File: config.mk
export PLATFORM = asap7
export DESIGN_NAME = mc_ctrl
export DESIGN_NICKNAME = d
export VERILOG_FILES = /design/src/rtl/mips_pkg.sv /design/src/rtl/mc_wait_timer.sv /design/src/rtl/mc_ctrl.sv
export SDC_FILE = /design/constraint.sdc
export NUM_CORES = 1
export LEC_CHECK = 0
export CAP_MARGIN = 30
export CORE_AREA = 1 1 5.1 5.3
export CORNER = TC
export CTS_CLUSTER_SIZE = 20
export DETAILED_ROUTE_END_ITERATION = 6
export DIE_AREA = 0 0 6.1 6.3
export DONT_BUFFER_PORTS = 1
export GPL_TIMING_DRIVEN = 0
export PLACE_DENSITY = 0.83
export SYNTH_ARGS = -nofsm -noshare
export SYNTH_HDL_FRONTEND = slang
export SYNTH_SLANG_ARGS = --single-unit
export TNS_END_PERCENT = 5
File: constraint.sdc
# times in ps, capacitances in fF
create_clock -name clk -period 180 [get_ports clk]
set_input_delay 9 -clock clk [delete_from_list [all_inputs] [get_ports clk]]
set_output_delay 9 -clock clk [all_outputs]
set_load 0.5 [all_outputs]
File: src/rtl/mips_pkg.sv
// Shared encodings for the multi-cycle MIPS subset: op codes, control FSM
// states and datapath mux select values.
package mips_pkg;

  typedef enum logic [2:0] {
    op_addu = 3'd0,
    op_subu = 3'd1,
    op_ori  = 3'd2,
    op_lw   = 3'd3,
    op_sw   = 3'd4,
    op_beq  = 3'd5,
    op_jal  = 3'd6,
    op_und  = 3'd7
  } op_e;

  typedef enum logic [2:0] {
    ST_IF   = 3'd0,
    ST_ID   = 3'd1,
    ST_EX   = 3'd2,
    ST_MEM  = 3'd3,
    ST_WB   = 3'd4,
    ST_TRAP = 3'd5
  } state_e;

  localparam logic [1:0] PC_SRC_SEQ = 2'd0;
  localparam logic [1:0] PC_SRC_BR  = 2'd1;
  localparam logic [1:0] PC_SRC_JMP = 2'd2;

  localparam logic [1:0] REG_DST_RT = 2'd0;
  localparam logic [1:0] REG_DST_RD = 2'd1;
  localparam logic [1:0] REG_DST_RA = 2'd2;

  localparam logic [1:0] WD_ALU = 2'd0;
  localparam logic [1:0] WD_MEM = 2'd1;
  localparam logic [1:0] WD_PC  = 2'd2;

  localparam logic [1:0] ALU_ADD = 2'd0;
  localparam logic [1:0] ALU_SUB = 2'd1;
  localparam logic [1:0] ALU_OR  = 2'd2;

endpackage

File: src/rtl/mc_wait_timer.sv
// Memory handshake watchdog: expired fires on the WAIT_LIMIT-th consecutive
// waiting cycle. WAIT_LIMIT=0 removes the counter entirely.
module mc_wait_timer #(
  parameter int CNT_W      = 32,
  parameter int WAIT_LIMIT = 0
) (
  input  logic clk,
  input  logic reset,
  input  logic req,
  input  logic ready,
  input  logic clear,
  output logic expired
);

  generate
    if (WAIT_LIMIT > 0) begin : g_timer
      localparam logic [CNT_W-1:0] LAST = CNT_W'(WAIT_LIMIT - 1);
      logic [CNT_W-1:0] r_cnt;

      // Count waiting cycles; any state change or ready restarts the count.
      always_ff @(posedge clk) begin
        if (reset) begin
          r_cnt <= {CNT_W{1'b0}};
        end else if (clear || ready) begin
          r_cnt <= {CNT_W{1'b0}};
        end else if (req) begin
          r_cnt <= r_cnt + {{(CNT_W-1){1'b0}}, 1'b1};
        end else begin
          r_cnt <= r_cnt;
        end
      end

      assign expired = req && !ready && (r_cnt == LAST);
    end else begin : g_no_timer
      logic w_unused;
      assign w_unused = ^{clk, reset, req, ready, clear};
      assign expired  = 1'b0;
    end
  endgenerate

endmodule

File: src/rtl/mc_ctrl.sv
// Multi-cycle control FSM for the 7-op MIPS subset. Define MC_CTRL_PERF_EN
// to add cycle_cnt / instret_cnt performance counters.
module mc_ctrl
  import mips_pkg::*;
#(
  parameter int CNT_W      = 32,
  parameter int WAIT_LIMIT = 0
) (
  input  logic       clk,
  input  logic       reset,
  input  logic [2:0] op,
  input  logic       zero,
  input  logic       imem_ready,
  input  logic       dmem_ready,
  output logic       imem_req,
  output logic       ir_we,
  output logic       pc_we,
  output logic [1:0] pc_src,
  output logic       reg_we,
  output logic [1:0] reg_dst,
  output logic [1:0] wd_src,
  output logic       alu_src,
  output logic       ext_op,
  output logic [1:0] alu_ctl,
  output logic       dmem_req,
  output logic       dmem_we,
  output logic       trap,
  output logic [2:0] state
`ifdef MC_CTRL_PERF_EN
  ,
  output logic [CNT_W-1:0] cycle_cnt,
  output logic [CNT_W-1:0] instret_cnt
`endif
);

  state_e r_state;
  state_e w_next;
  op_e    r_op_q;
  logic   w_req;
  logic   w_ready;
  logic   w_expired;

  // Timer inputs come from the state register so they do not loop through w_next.
  assign w_req   = !reset && ((r_state == ST_IF) || (r_state == ST_MEM));
  assign w_ready = (r_state == ST_IF) ? imem_ready : dmem_ready;

  mc_wait_timer #(
    .CNT_W      (CNT_W),
    .WAIT_LIMIT (WAIT_LIMIT)
  ) u_wait_timer (
    .clk     (clk),
    .reset   (reset),
    .req     (w_req),
    .ready   (w_ready),
    .clear   (w_next != r_state),
    .expired (w_expired)
  );

  // State and latched op register.
  always_ff @(posedge clk) begin
    if (reset) begin
      r_state <= ST_IF;
      r_op_q  <= op_und;
    end else begin
      r_state <= w_next;
      if (r_state == ST_ID) begin
        r_op_q <= op_e'(op);
      end else begin
        r_op_q <= r_op_q;
      end
    end
  end

  // Next-state and strobe decode; reset silences every output.
  always_comb begin
    w_next   = r_state;
    imem_req = 1'b0;
    ir_we    = 1'b0;
    pc_we    = 1'b0;
    pc_src   = PC_SRC_SEQ;
    reg_we   = 1'b0;
    reg_dst  = REG_DST_RT;
    wd_src   = WD_ALU;
    alu_src  = 1'b0;
    ext_op   = 1'b0;
    alu_ctl  = ALU_ADD;
    dmem_req = 1'b0;
    dmem_we  = 1'b0;
    trap     = 1'b0;
    state    = 3'd0;
    if (reset) begin
      w_next = ST_IF;
    end else begin
      state = r_state;
      case (r_state)
        ST_IF: begin
          imem_req = 1'b1;
          if (imem_ready) begin
            ir_we  = 1'b1;
            pc_we  = 1'b1;
            w_next = ST_ID;
          end else if (w_expired) begin
            w_next = ST_TRAP;
          end else begin
            w_next = ST_IF;
          end
        end
        ST_ID: w_next = (op_e'(op) == op_und) ? ST_TRAP : ST_EX;
        ST_EX: begin
          case (r_op_q)
            op_addu: begin alu_ctl = ALU_ADD; w_next = ST_WB; end
            op_subu: begin alu_ctl = ALU_SUB; w_next = ST_WB; end
            op_ori: begin
              alu_ctl = ALU_OR;
              alu_src = 1'b1;
              w_next  = ST_WB;
            end
            op_lw, op_sw: begin
              alu_ctl = ALU_ADD;
              alu_src = 1'b1;
              ext_op  = 1'b1;
              w_next  = ST_MEM;
            end
            op_beq: begin
              alu_ctl = ALU_SUB;
              pc_we   = zero;
              pc_src  = PC_SRC_BR;
              w_next  = ST_IF;
            end
            op_jal: begin
              pc_we   = 1'b1;
              pc_src  = PC_SRC_JMP;
              reg_we  = 1'b1;
              reg_dst = REG_DST_RA;
              wd_src  = WD_PC;
              w_next  = ST_IF;
            end
            default: w_next = ST_TRAP;
          endcase
        end
        ST_MEM: begin
          dmem_req = 1'b1;
          dmem_we  = (r_op_q == op_sw);
          if (dmem_ready) begin
            w_next = (r_op_q == op_sw) ? ST_IF : ST_WB;
          end else if (w_expired) begin
            w_next = ST_TRAP;
          end else begin
            w_next = ST_MEM;
          end
        end
        ST_WB: begin
          reg_we = 1'b1;
          if (r_op_q == op_lw) begin
            wd_src = WD_MEM;
          end else if ((r_op_q == op_addu) || (r_op_q == op_subu)) begin
            reg_dst = REG_DST_RD;
          end else begin
            reg_dst = REG_DST_RT;
          end
          w_next = ST_IF;
        end
        ST_TRAP: begin
          trap   = 1'b1;
          w_next = ST_TRAP;
        end
        default: w_next = ST_IF;
      endcase
    end
  end

`ifdef MC_CTRL_PERF_EN
  // Retirement is the last cycle of an instruction, i.e. leaving for IF.
  always_ff @(posedge clk) begin
    if (reset) begin
      cycle_cnt   <= {CNT_W{1'b0}};
      instret_cnt <= {CNT_W{1'b0}};
    end else begin
      if (r_state != ST_TRAP) begin
        cycle_cnt <= cycle_cnt + {{(CNT_W-1){1'b0}}, 1'b1};
      end else begin
        cycle_cnt <= cycle_cnt;
      end
      if ((r_state != ST_IF) && (w_next == ST_IF)) begin
        instret_cnt <= instret_cnt + {{(CNT_W-1){1'b0}}, 1'b1};
      end else begin
        instret_cnt <= instret_cnt;
      end
    end
  end
`endif

endmodule

# --- Word level (Yosys, flattened, before mapping) ---
# Index checks and enable logic that the tools add are counted.
totals:
  input_bits: 8
  word_cells: 66
  ff_bits: 6
op_classes:
  mux: 44
  n_reduce_logical: 8
  n_eq_ne: 12
op_table:
  columns: ["operator", "count"]
  rows:
  - ["2-to-1 mux 1 bit", 24]
  - ["== test 3 bit, second input constant", 6]
  - ["one-hot mux 2 bit (2 select lines)", 4]
  - ["one-hot mux 3 bit (5 select lines)", 1]
  - ["2-to-1 mux 2 bit", 7]
  - ["== test 3 x 2 -> 1 bit, second input constant", 4]
  - ["2-to-1 mux 3 bit", 4]
  - ["one-hot mux 3 bit (3 select lines)", 1]
  - ["== test 3 x 1 -> 1 bit, second input constant", 2]
  - ["zero test 3 bit", 2]
  - ["one-hot mux 1 bit (2 select lines)", 3]
  - ["OR reduction 2 bit", 3]
  - ["OR reduction 3 bit", 2]
  - ["logical OR 1 bit", 1]

# --- Longest topological paths before layout ---
# Gate-level depths: netlist (run 1).
logic_depth:
  depth_word: 6
  depth_mapped: 5
  ltp_nobuf: 4

# --- Cells and area by module ---
# From an unflattened synthesis (run 1), not the netlist that was laid out.
hier_totals:
  hier_cells: 91
  area_unflattened_um2: 9.827
modules_own_cells:
  columns: ["mod", "instances", "cells_per_inst", "seq_area_each_um2", "area_each_um2"]
  rows:
  - ["mc_ctrl", 1, 89, 1.750, 9.710]
  - ["mc_wait_timer", 1, 2, 0.000, 0.117]

# --- Worst setup path before layout (run 1) ---
# OpenSTA, ideal clock, no wires.
synth_timing:
  path_type: "register -> register"
  start: "register r_op_q[2]"
  end: "register r_state[1]"
  path_stages_with_launch: 5
  arrival_ps: 182.6
  setup_slack_ps: -20.0
  setup_time_ps: 17.4
  n_path_buf: 0
  required_time_ps: 162.6
  cell_sequence: "DFFHQNx1 -> INVx1 -> AND3x1 -> OA21x2 -> OA21x2"
synth_between:
  elab_chain_len: 4
synth_rtl:
  columns: ["item", "line", "text"]
  rows:
  - ["start, declared", "mc_ctrl.sv:38", "op_e r_op_q;"]
  - ["start signal, assigned", "mc_ctrl.sv:63", "r_op_q <= op_und;"]
  - ["start signal, assigned", "mc_ctrl.sv:67", "r_op_q <= op_e'(op);"]
  - ["start signal, assigned", "mc_ctrl.sv:69", "r_op_q <= r_op_q;"]
  - ["== test 3 x 1 -> 1 bit, or another cell as far along", "mc_ctrl.sv:110", "case (r_op_q)"]
  - ["OR reduction 3 bit (no line) or OR reduction 2 bit (tied branches)", null, null]
  - ["one-hot mux 3 bit (3 select lines) (*)", "mc_ctrl.sv:110", null]
  - ["one-hot mux 3 bit (5 select lines) (*)", "mc_ctrl.sv:95", "case (r_state)"]
  - ["end signal, assigned", "mc_ctrl.sv:65", "r_state <= w_next;"]
  - ["end, declared", "mc_ctrl.sv:36", "state_e r_state;"]
# Mark *: on every way between the ends. The rest lies on a longest branch, timed or not.
# A chain may end at the register's enable or synchronous reset.

# --- Final worst setup path (run 1) ---
layout_timing:
  start: "register r_state[1]"
  end: "output port wd_src[1]"
layout_between:
  elab_chain_len: 3
layout_rtl:
  columns: ["item", "line", "text"]
  rows:
  - ["== test 3 bit or == test 3 x 2 -> 1 bit (tied branches)", "mc_ctrl.sv:95", null]
  - ["one-hot mux 2 bit (2 select lines) (*)", "mc_ctrl.sv:95", null]
  - ["2-to-1 mux 2 bit (*)", "mc_ctrl.sv:91", "if (reset) begin"]
  - ["end, declared", "mc_ctrl.sv:21", "output logic [1:0] wd_src,"]
# Marked as above.

==> results of run 1 <==
area by class of cell:
type                    count  area share [%]
plain buffers               5            5.52
clock buffers               3            1.97
inverters                   8            4.60
multi-input cells          55            51.9
flip-flops and latches      6            16.3
well taps                  30            7.88
repair buffers             15            11.8
cells in the mapped netlist:
cell and instances:
OR2x2_ASAP7_75t_R 4, BUFx6f_ASAP7_75t_R 1, AND4x1_ASAP7_75t_R 2, NAND2x1_ASAP7_75t_R 4, OA21x2_ASAP7_75t_R 5, AO21x2_ASAP7_75t_R 2
INVx2_ASAP7_75t_R 1, AND3x1_ASAP7_75t_R 9, DFFHQNx1_ASAP7_75t_R 6, BUFx2_ASAP7_75t_R 2, OA211x2_ASAP7_75t_R 1, OR3x1_ASAP7_75t_R 5
AND2x4_ASAP7_75t_R 2, AND2x2_ASAP7_75t_R 6, AND4x2_ASAP7_75t_R 3, NOR2x1_ASAP7_75t_R 4, AO21x1_ASAP7_75t_R 3, OR3x2_ASAP7_75t_R 1
AND3x4_ASAP7_75t_R 3, INVx1_ASAP7_75t_R 6, XNOR2x2_ASAP7_75t_R 1, INVx5_ASAP7_75t_R 1, BUFx4f_ASAP7_75t_R 2
stage by stage:
stage          util, %  power (mW)
2_1_floorplan        -       0.104
3_3_place_gp      56.3       0.108
3_5_place_dp      56.3       0.109
4_1_cts           63.0       0.150
5_1_grt           67.6       0.166
6_report          67.6       0.160
final timing paths:
check	startpoint	to	slack, ps	depth (start not counted)
max reg2reg	r_state[1]$_SDFF_PP0_	r_state[0]$_SDFF_PP0_	-24	6
min reg2reg	r_op_q[1]$_SDFFE_PP1P_	r_op_q[1]$_SDFFE_PP1P_	87	3
min	dmem_ready	r_state[1]$_SDFF_PP0_	2	3
max	r_state[1]$_SDFF_PP0_	wd_src[1]	-37	4
cell families after synthesis:
logic type	share of synthesized area (%)
compound gates	13.2
xor+xnor	1.93
buf+inv	11.4
flops	21.1
simple gates	52.5
routing by layer:
metal / vias to the layer above / routed length [um] / global-route usage, %
M5: 0 / 13 / 3.16
M4: 20 / 21 / 4.13
M7: - / 0 / 0
M6: 0 / 0 / 0
M1: 285 / - / -
M2: 355 / 62 / 10.7
M3: 45 / 94 / 12.2
power groups by stage:
stage / Combinational (mW) / Clock, mW / Sequential, mW
floorplan: 0.0501 / 0 / 0.0540
global placement: 0.0535 / 0 / 0.0548
detailed placement: 0.0541 / 0 / 0.0548
CTS: 0.0665 / 0.0312 / 0.0526
global route: 0.0802 / 0.0336 / 0.0525
finish: 0.0774 / 0.0306 / 0.0523
worst max-delay path, stage by stage, from the launching register on:
cell,delay (ps)
DFFHQNx2_ASAP7_75t_R,62
INVx2_ASAP7_75t_R,13
AND4x2_ASAP7_75t_R,46
AND3x4_ASAP7_75t_R,33
BUFx3_ASAP7_75t_R,17
sequential cells by signal, indices dropped and copies added, names as in the netlist:
signal	flops
r_state	3
r_op_q	3
repair_timing:
item                                    CTS  global route
setup buffers                             6             5
hold buffers                              3             1
endpoints found under the setup margin   23            23
endpoints found under the hold margin     3             1
resized for setup                         6             9
pin swaps                                 5             3
==> flow_summary.rst, run 1 <==
.. list-table::
   :header-rows: 1

   * - Metric
     - Value
   * - Fillcell total
     - between 90 and 100
   * - Static leakage
     - roughly 13 nW
   * - Crit path arrival time
     - 208 ps
   * - IR Drop Worst-Case VDD
     - 5190 uV
   * - Summed area of non-filler cells in the final layout
     - 11.1 um^2
   * - Failing checks
     - setup timing
   * - Root buffer selected by CTS
     - BUFx2_ASAP7_75t_R
   * - Max-cap viol count
     - 0
   * - Number of ports placed on the die boundary
     - 28
   * - PnR worst setup slack
     - -37.5 ps
   * - Number of placed instances with taps included
     - 104
   * - Violation count after the first detailed-route iteration
     - 23
   * - Final-report setup violation count
     - 22
   * - Yosys Warn Count
     - 1
   * - Run status
     - finished with violations
   * - Final hold violation count
     - 0
   * - Detailed placement HPWL
     - 139 um
   * - Internal power contribution
     - 0.108 mW
   * - Number of design rule violations left after detail routing
     - 0
   * - Cell Area, Synth
     - 8.31 um^2
   * - Pin slew with the least headroom to its limit
     - 40.8 ps
   * - Length of the first detailed-routing pass in iterations
     - 3
   * - Category of the critical setup timing path
     - flip-flop to primary output
   * - Worst Hold Margin
     - 2.44 ps
   * - Register area
     - 1.81 um^2
   * - CTS Buffer Depth
     - 2
   * - Standard cell core area
     - 16.4 um^2
   * - Endpoint class of the critical path
     - primary output
   * - Syn_nets
     - 82
   * - Final Critical Period
     - 217 ps
   * - Total GRT Usage
     - about 6.1%
   * - Sequential group share of total power
     - 32.6%
   * - Critical-path maximum fanout
     - 6
   * - Setup repair after global routing missed its margin
     - true
   * - Number of antenna-violating nets in the routed design
     - 0
   * - ANT cells
     - 0
   * - CTS tree
     - done
   * - Wire per inst
     - 1.57 um
   * - Count of different cell masters after synthesis
     - 23
   * - Total negative slack for setup checks
     - -458 ps
   * - Full die area
     - between 30 and 40 um^2
   * - Routed wire length
     - around 190 um
   * - Required @ worst endpoint
     - between 150 and 200 ps
   * - Combinational fraction of design power
     - about half
   * - Total congestion overflow after global routing
     - 0
   * - Vias after detailed routing
     - 705
   * - #FFs+latches synth
     - 6
   * - Sequential element share of the synthesized area
     - 21.1%
   * - DIE HEIGHT
     - 6.30 um
   * - CTS buffer count
     - 3
   * - Sinks on Clock Net
     - 6
   * - DR vias/cell
     - around 5.8
   * - Dpl ws
     - -27.6 ps
   * - Number of nets in the final layout
     - approximately 100
   * - Number of standard-cell rows in the floorplan
     - 15
   * - Non-Filler Instances
     - ~120
   * - Power share of the clock group
     - between 10% and 20%
   * - Count of pins over their slew limit
     - 0
   * - Headroom to the max-slew limit
     - 87.3%
   * - Post-route fraction of the period consumed by the critical path
     - 121%
   * - Pwr dens
     - 14400 nW/um^2
   * - Count of input and output buffers
     - 0
   * - Dpl cell area
     - 9.23 um^2
   * - Leading cell type in the layout, fill and taps excluded
     - BUFx3_ASAP7_75t_R
   * - Element type at the critical path start
     - flip-flop
   * - Switching portion of total power
     - 32.7%
   * - Ranking of synthesized cells by area
     - DFFHQNx1_ASAP7_75t_R (21%), AND3x1_ASAP7_75t_R (9.5%), AND3x4_ASAP7_75t_R (7.4%)
   * - Top cell type by total area after synthesis
     - DFFHQNx1_ASAP7_75t_R
   * - Min-Delay Path Class
     - input pin to flip-flop
   * - Commonest non-fill, non-tap cells in the layout
     - BUFx3_ASAP7_75t_R (12), AND3x1_ASAP7_75t_R (8), BUFx2_ASAP7_75t_R (7)
   * - Global-route wire length before repair
     - 288 um
   * - Clock transition at path regs
     - 12 ps
   * - Area taken by multi-input logic gates
     - 5.76 um^2
   * - Mapped Cells
     - between 70 and 80
   * - Vias in the first global route
     - ~680
   * - Share of final-layout standard cells stronger than drive strength 1
     - 70.7%
   * - Average size of a mapped cell
     - 0.112 um^2
   * - Synth-to-Final Area Change
     - 33.5%
   * - Skew final
     - approximately 1.7 ps
   * - Total number of H-tree levels
     - 1
   * - Starting utilization of the core area
     - between 50% and 60%
   * - Horizontal die dimension
     - between 6 and 7 um
   * - Worst skew pair latency
     - 36 ps
   * - Highest Clock Rate
     - 4.60 GHz
   * - RePlAce Congestion
     - 0.467
   * - Pin count of the biggest net entering global routing
     - 10
   * - Area share of the leading cell type in the synthesized netlist
     - 21.1%
   * - Switching power
     - 0.0523 mW
Note: power is estimated with default switching activity, not from simulation.
==> run 2, diff against run 1 <==
--- a/config.mk
+++ b/config.mk
@@ -13,7 +13,7 @@
 export DIE_AREA = 0 0 6.1 6.3
 export DONT_BUFFER_PORTS = 1
 export GPL_TIMING_DRIVEN = 0
-export PLACE_DENSITY = 0.83
+export PLACE_DENSITY = 0.8
 export SYNTH_ARGS = -nofsm -noshare
 export SYNTH_HDL_FRONTEND = slang
 export SYNTH_SLANG_ARGS = --single-unit
==> constraint.sdc (replaced) <==
# times in ps, capacitances in fF
create_clock -name clk -period 220 [get_ports clk]
set_input_delay 11 -clock clk [delete_from_list [all_inputs] [get_ports clk]]
set_output_delay 11 -clock clk [all_outputs]
set_load 0.5 [all_outputs]
==> run 2 against run 1 <==
- the flow still finishes with violations (setup timing)
- critical path depth increased by 1
- first-iteration DRC count decreased by 61%
- final cell count decreased by 3.3%
- die area unchanged
- core utilization decreased by 2.8 points
- via count decreased by 1.6%
- power decreased by 20%
- register-to-register slack improved by 39 ps
- critical path type unchanged
- critical endpoint is now pc_we
- largest cell class unchanged
==> flow_summary.rst, run 2 (synthesized netlist as in run 1, its figures left out) <==
.. list-table::
   :header-rows: 1

   * - Metric
     - Value
   * - Commonest non-fill, non-tap cells in the layout
     - AND3x1_ASAP7_75t_R (9), BUFx3_ASAP7_75t_R (9), AND2x2_ASAP7_75t_R (6)
   * - Standard cell core area
     - 16.4 um^2 (unchanged)
   * - ANT cells
     - 0 (unchanged)
   * - Largest stage delay, worst path
     - 65 ps (+3 ps)
   * - IR Drop Worst-Case VDD
     - 4580 uV (-12%)
   * - Total GRT Usage
     - 6.50% (+0.36 points)
   * - Final hold violation count
     - 0 (unchanged)
   * - RePlAce Congestion
     - 0.475 (+1.7%)
   * - CTS Buffer Depth
     - 2 (unchanged)
   * - M4 Wirelength
     - 26 um (+24%)
   * - Vias in the first global route
     - 665 (-1.9%)
   * - Count of input and output buffers
     - 0 (unchanged)
   * - DR vias/cell
     - 5.88 (+1.8%)
   * - Worst skew pair latency
     - 36 ps (about the same)
   * - Clock transition at path regs
     - 13 ps (about the same)
   * - Number of nets in the final layout
     - 98 (-3.9%)
   * - Highest Clock Rate
     - 4.50 GHz
   * - Horizontal die dimension
     - 6.10 um (unchanged)
   * - Pin count of the biggest net entering global routing
     - 9 (-1)
   * - Wire per inst
     - 1.58 um (+0.70%)
   * - Final Critical Period
     - 222 ps
   * - Max-cap viol count
     - 0 (unchanged)
   * - Static leakage
     - 11.7 nW (-6.7%)
   * - Number of antenna-violating nets in the routed design
     - 0 (unchanged)
   * - Fillcell total
     - 103 (+13%)
   * - Sequential group share of total power
     - 33.7% (+1.1 points)
   * - Vias after detailed routing
     - 694 (-1.6%)
   * - Category of the critical setup timing path
     - flip-flop to primary output
   * - M2 wire length
     - 62 um (unchanged)
   * - Number of ports placed on the die boundary
     - 28 (unchanged)
   * - Power share of the clock group
     - 20.0% (+0.9 points)
   * - Critical-path maximum fanout
     - 2 (-4)
   * - Headroom to the max-slew limit
     - 83.3% (-3.9 points)
   * - Origin of the worst setup path
     - r_state[1]$_SDFF_PP0_
   * - Internal power contribution
     - 0.0862 mW (-20%)
   * - Crit path top cell by count
     - AND2x4_ASAP7_75t_R
   * - Skew final
     - 1.39 ps (-0.268 ps)
   * - Min-Delay Startpoint
     - op[0]
   * - Pwr dens
     - 12000 nW/um^2 (-17%)
   * - Number of design rule violations left after detail routing
     - 0 (unchanged)
   * - Worst reg2reg path startpoint
     - r_state[1]$_SDFF_PP0_
   * - Switching portion of total power
     - 32.5% (-0.12 points)
   * - Largest delay share family, worst path
     - simple AND/OR/NAND/NOR gates
   * - Final-report setup violation count
     - 4 (-82%)
   * - DIE HEIGHT
     - 6.30 um (unchanged)
   * - Full die area
     - 38.4 um^2 (unchanged)
   * - CTS buffer count
     - 3 (unchanged)
   * - Endpoint class of the critical path
     - primary output
   * - PnR worst setup slack
     - -1.98 ps (+35.5 ps)
   * - Total congestion overflow after global routing
     - 0 (unchanged)
   * - Register area
     - 1.79 um^2 (-0.81%)
   * - Area taken by multi-input logic gates
     - 5.67 um^2 (-1.5%)
   * - Failing checks
     - setup timing
   * - Cell chain of the critical path
     - BUFx6f, AND2x4, AND3x4, AND2x4, OR2x2
   * - Root buffer selected by CTS
     - BUFx2_ASAP7_75t_R
   * - Routed wl M3
     - 82 um (-13%)
   * - Violation count after the first detailed-route iteration
     - 9 (-61%)
   * - Pin slew with the least headroom to its limit
     - 53.3 ps (+12.5 ps)
   * - Element type at the critical path start
     - flip-flop
   * - Total negative slack for setup checks
     - -5.74 ps (+452 ps)
   * - Crit path arrival time
     - 211 ps (+3 ps)
   * - Buffers plus inverters on the worst setup path
     - 1 (-1)
   * - Largest registers ranked by flip-flop count
     - r_op_q (3), r_state (3)
   * - Run status
     - finished with violations
   * - CTS tree
     - done
   * - Combinational fraction of design power
     - 46.4% (-1.9 points)
   * - Routed wire length
     - 187 um (-2.6%)
   * - Required @ worst endpoint
     - 209 ps (+38 ps)
   * - Global-route wire length before repair
     - 302 um (+4.9%)
   * - Library cell contributing the largest single delay on the critical path
     - DFFHQNx2_ASAP7_75t_R
   * - Setup repair after global routing missed its margin
     - true
   * - Number of standard-cell rows in the floorplan
     - 15 (unchanged)
   * - Detailed placement HPWL
     - 136 um (-2.6%)
   * - Count of pins over their slew limit
     - 0 (unchanged)
   * - Post-route fraction of the period consumed by the critical path
     - 101%
   * - Starting utilization of the core area
     - 50.7% (unchanged)
   * - Share of final-layout standard cells stronger than drive strength 1
     - 61.4% (-9.3 points)
   * - Min-Delay Path Class
     - input pin to flip-flop
   * - Synth-to-Final Area Change
     - 27.9%
   * - Sinks on Clock Net
     - 6 (unchanged)
   * - Length of the first detailed-routing pass in iterations
     - 2 (-1)
   * - Post-layout total power
     - 0.128 mW (-20%)
   * - Switching power
     - 0.0416 mW (-21%)
   * - Total number of H-tree levels
     - 1 (unchanged)
-- run 2: cell count changes in the layout (fill, tap and decap cells not counted), moves of 2 or more --
cell / before / now
BUFx3_ASAP7_75t_R: 12 / 9
INVx1_ASAP7_75t_R: 2 / 5
BUFx2_ASAP7_75t_R: 7 / 5
INVx2_ASAP7_75t_R: 4 / 2
-- run 2: final cells by class --
| class | instances | share of cell area, % |
|---|---|---|
| multi-input combinational | 55 | 53.4 |
| sequential | 6 | 16.9 |
| timing repair buffer | 11 | 9.88 |
| tap | 30 | 8.23 |
| buffer | 5 | 5.49 |
| inverter | 8 | 4.12 |
| clock buffer | 3 | 2.06 |
-- run 2: power groups by stage --
stage               registers [mW]  clock network (mW)  logic, mW
finish                      0.0430              0.0255     0.0592
floorplan                   0.0441                   0     0.0410
CTS                         0.0428              0.0256     0.0569
global route                0.0432              0.0277     0.0618
detailed placement          0.0448                   0     0.0441
global placement            0.0447                   0     0.0438
-- run 2: path summary, 6_finish.rpt --
path,to,slack [ps],depth (start not counted)
max,pc_we,-2,5
min,r_op_q[0]$_SDFFE_PP1P_,2,2
max reg2reg,r_state[0]$_SDFF_PP0_,16,6
min reg2reg,r_op_q[1]$_SDFFE_PP1P_,90,3
-- run 2: through the flow --
| stage | hold slack (ps) | cells | area (um^2) | setup slack (ps) | util [%] |
|---|---|---|---|---|---|
| after floorplan | 35.6 | 74 | 8.31 | 20.0 | - |
| after global placement | 36.9 | 104 | 9.19 | 5.85 | 56.0 |
| after detailed placement | 37.3 | 104 | 9.19 | 3.90 | 56.0 |
| final | 1.69 | 118 | 10.6 | -1.98 | 64.8 |
| after global routing | 0.0347 | 118 | 10.6 | -8.73 | 64.8 |
| after CTS | 0.171 | 116 | 10.3 | -2.40 | 62.9 |
-- run 2: repair_timing --
item,in CTS,in global routing
resized for setup,5,4
setup endpoints to repair,11,6
hold buffers,1,1
pin swaps,2,1
setup buffers,8,1
endpoints found under the hold margin,3,1
-- run 2: per-layer routing --
layer | vias to the layer above | share of wire, % | track usage (%)
M7 | - | 0 | 0
M6 | 0 | 0 | 0
M5 | 0 | 8.0 | 3.81
M4 | 19 | 14 | 4.82
M3 | 53 | 44 | 10.8
M2 | 345 | 33 | 13.1
M1 | 277 | - | -
==> run 3, diff against run 2 <==
--- a/config.mk
+++ b/config.mk
@@ -6,15 +6,17 @@
 export NUM_CORES = 1
 export LEC_CHECK = 0
 export CAP_MARGIN = 30
-export CORE_AREA = 1 1 5.1 5.3
+export CORE_MARGIN = 1
+export CORE_UTILIZATION = 61
 export CORNER = TC
 export CTS_CLUSTER_SIZE = 20
 export DETAILED_ROUTE_END_ITERATION = 6
-export DIE_AREA = 0 0 6.1 6.3
 export DONT_BUFFER_PORTS = 1
 export GPL_TIMING_DRIVEN = 0
-export PLACE_DENSITY = 0.8
+export PLACE_DENSITY = 0.91
 export SYNTH_ARGS = -nofsm -noshare
 export SYNTH_HDL_FRONTEND = slang
+export SYNTH_HIERARCHICAL = 1
+export SYNTH_MINIMUM_KEEP_SIZE = 0
 export SYNTH_SLANG_ARGS = --single-unit
 export TNS_END_PERCENT = 5
==> run 3 against run 2 <==
- the flow still finishes with violations (setup timing)
- critical path depth unchanged
- flip-flop and latch count unchanged
- register-to-register slack worse by 6 ps
- final cell count up 1.7%
- synthesized cell count up 9.5%
- sequential power up 21%
- clock skew up 0.18 ps
- clock power about the same
- area after synthesis up 4.2%
- first-iteration DRC count down 44%
- routed wire length up 9.6%
- die area down 13%
- largest power group unchanged
==> flow_summary.rst, run 3 <==
.. list-table::
   :header-rows: 1

   * - Metric
     - Value
   * - Run status
     - finished with violations
   * - Failing checks
     - setup timing
   * - Category of the critical setup timing path
     - flip-flop to primary output
   * - Vias in the first global route
     - 680 (+2.3%)
   * - DR vias/cell
     - 6.31 (+7.3%)
   * - Endpoint class of the critical path
     - primary output
   * - Mapped Cells
     - 81 (+9.5%)
   * - Largest delay share family, worst path
     - simple AND/OR/NAND/NOR gates
   * - Wire per inst
     - 1.71 um (+7.8%)
   * - Setup repair after global routing missed its margin
     - true
   * - Worst setup endpoint
     - pc_we
   * - Routed wl M3
     - 89 um (+8.5%)
   * - Vias after detailed routing
     - 757 (+9.1%)
   * - Number of design rule violations left after detail routing
     - 0 (unchanged)
   * - Slack of the worst reg-to-reg path
     - 10 ps (-6 ps)
   * - ANT cells
     - 0 (unchanged)
   * - Horizontal die dimension
     - 5.77 um (-5.5%)
   * - Leading cell type in the layout, fill and taps excluded
     - BUFx3_ASAP7_75t_R
   * - Clock transition at path regs
     - 13 ps (about the same)
   * - Global-route wire length before repair
     - 307 um (+1.7%)
   * - CTS Buffer Depth
     - 2 (unchanged)
   * - Total congestion overflow after global routing
     - 0 (unchanged)
   * - Number of standard-cell rows in the floorplan
     - 13 (-2)
   * - CTS buffer count
     - 3 (unchanged)
   * - Sinks on Clock Net
     - 6 (unchanged)
   * - Syn_nets
     - 89 (+8.5%)
   * - Violation count after the first detailed-route iteration
     - 5 (-4)
   * - Required @ worst endpoint
     - 209 ps (about the same)
   * - Skew final
     - 1.57 ps (+0.179 ps)
   * - Number of nets in the final layout
     - 104 (+6.1%)
   * - Share of final-layout standard cells stronger than drive strength 1
     - 55.3% (-6.0 points)
   * - Crit path arrival time
     - 230 ps (+19 ps)
   * - Full die area
     - 33.3 um^2 (-13%)
   * - Yosys Warn Count
     - 33 (+32)
   * - M2 wire length
     - 68 um (+9.7%)
   * - Sequential group share of total power
     - 28.7% (-5.0 points)
   * - Max-cap viol count
     - 0 (unchanged)
   * - Total GRT Usage
     - 7.65% (+1.1 points)
   * - Worst-case reg-to-reg path depth
     - 6 (unchanged)
   * - Final hold violation count
     - 0 (unchanged)
   * - Library cell contributing the largest single delay on the critical path
     - DFFHQNx1_ASAP7_75t_R
   * - Pin slew with the least headroom to its limit
     - 45.2 ps (-8.09 ps)
   * - Worst reg2reg path startpoint
     - r_state[1]$_SDFF_PP0_
   * - Buffers plus inverters on the worst setup path
     - 1 (unchanged)
   * - Final Critical Period
     - 241 ps (+19.3 ps)
   * - Root buffer selected by CTS
     - BUFx2_ASAP7_75t_R
   * - DIE HEIGHT
     - 5.77 um (-8.5%)
   * - Number of antenna-violating nets in the routed design
     - 0 (unchanged)
   * - Length of the first detailed-routing pass in iterations
     - 4 (+2)
   * - Starting utilization of the core area
     - 66.2% (+16 points)
   * - Post-layout total power
     - 0.181 mW (+42%)
   * - Final-report setup violation count
     - 6 (+2)
   * - Switching power
     - 0.0681 mW (+64%)
   * - Origin of the worst setup path
     - r_state[2]$_SDFF_PP0_
   * - Cell chain of the critical path
     - BUFx3, AND4x2, AND3x4, AND2x4, AO221x2
   * - Total negative slack for setup checks
     - -78.8 ps (-73.0 ps)
   * - PnR worst setup slack
     - -21.2 ps (-19.3 ps)
   * - Headroom to the max-slew limit
     - 85.9% (+2.5 points)
   * - Stages on the worst setup path
     - 5 (unchanged)
   * - Static leakage
     - 11.7 nW (+0.17%)
   * - Highest Clock Rate
     - 4.15 GHz (-8.0%)
   * - Worst skew pair latency
     - 37 ps (about the same)
   * - Pwr dens
     - 16400 nW/um^2 (+36%)
   * - Average size of a mapped cell
     - 0.107 um^2 (-4.8%)
   * - Element type at the critical path start
     - flip-flop
   * - Commonest non-fill, non-tap cells in the layout
     - BUFx3_ASAP7_75t_R (12), AND3x1_ASAP7_75t_R (6), AO21x1_ASAP7_75t_R (6)
   * - IR Drop Worst-Case VDD
     - 3790 uV (-17%)
   * - Critical-path maximum fanout
     - 4 (+2)
   * - M4 Wirelength
     - 34 um (+31%)
   * - Count of pins over their slew limit
     - 0 (unchanged)
   * - Worst flop-to-flop path endpoint
     - r_state[0]$_SDFF_PP0_
   * - Standard cell core area
     - 13.1 um^2 (-20%)
   * - Routed wire length
     - 205 um (+9.6%)
   * - Cell Area, Synth
     - 8.66 um^2 (+4.2%)
   * - Dpl ws
     - 4.36 ps (+0.464 ps)
   * - Total number of H-tree levels
     - 1 (unchanged)
   * - Power share of the clock group
     - 14.2% (-5.8 points)
   * - Min-Delay Startpoint
     - op[0]
   * - Min-Delay Path Class
     - input pin to flip-flop
   * - Internal power contribution
     - 0.113 mW (+31%)
   * - CTS tree
     - done
   * - Largest stage delay, worst path
     - 49 ps (-16 ps)
   * - Switching portion of total power
     - 37.6% (+5.1 points)
   * - Synth-to-Final Area Change
     - 27.6%
   * - Pin count of the biggest net entering global routing
     - 10 (+1)
   * - Count of input and output buffers
     - 0 (unchanged)
   * - Combinational fraction of design power
     - 57.1% (+11 points)
   * - RePlAce Congestion
     - 0.528 (+11%)
   * - Detailed placement HPWL
     - 144 um (+5.7%)
   * - Largest registers ranked by flip-flop count
     - r_op_q (3), r_state (3)
   * - Post-route fraction of the period consumed by the critical path
     - 110% (+8.8 points)
   * - Number of ports placed on the die boundary
     - 28 (unchanged)
==> run 3: worst min path at each step <==
stage / slack [ps] / cells past startpoint / to
after floorplan: 38 / 1 / ir_we
after global placement: 39 / 1 / ir_we
after detailed placement: 39 / 1 / ir_we
after CTS: 2 / 2 / r_op_q[2]$_SDFFE_PP1P_
after global routing: 0.6 / 2 / r_op_q[1]$_SDFFE_PP1P_
final: 2 / 2 / r_op_q[0]$_SDFFE_PP1P_
==> run 3: metal layers <==
layer	global-route usage, %	vias to the layer above	share of wire, %
M7	0	-	0
M2	14.5	393	33
M3	13.4	59	43
M1	-	295	-
M5	5.06	0	5.9
M4	4.92	10	17
M6	0	0	0
==> run 3: per-stage QoR <==
step           util [%]  hold WS, ps  instances  cell area [um^2]
4_1_cts            79.5         2.26        115              10.4
2_1_floorplan         -         38.0         81              8.66
3_5_place_dp       72.0         38.8        107              9.42
5_1_grt            84.5        0.618        120              11.1
3_3_place_gp       72.0         38.9        107              9.42
6_report           84.5         2.22        120              11.1
==> run 3: final cells by class <==
| class | instances | area, um^2 |
|---|---|---|
| inverters | 9 | 0.452 |
| plain buffers | 7 | 0.744 |
| flip-flops and latches | 6 | 1.78 |
| multi-input cells | 57 | 6.08 |
| tie cells | 1 | 0.0437 |
| well taps | 26 | 0.758 |
| fillers | 68 | 2.03 |
| clock buffers | 3 | 0.219 |
| repair buffers | 11 | 0.977 |
==> run 3: power groups by stage <==
stage / Sequential (mW) / Combinational (mW) / Clock, mW
after global routing: 0.0527 / 0.107 / 0.0272
after detailed placement: 0.0522 / 0.0840 / 0
after CTS: 0.0517 / 0.0974 / 0.0247
final: 0.0520 / 0.103 / 0.0258
after floorplan: 0.0514 / 0.0772 / 0
after global placement: 0.0521 / 0.0825 / 0
==> run 3: timing repair <==
action | in CTS | in global routing
resized for setup | 9 | 7
setup buffers | 5 | 5
setup endpoints to repair | 10 | 12
hold buffers | 0 | 1
hold endpoints to repair | 0 | 1
pin swaps | 2 | 5
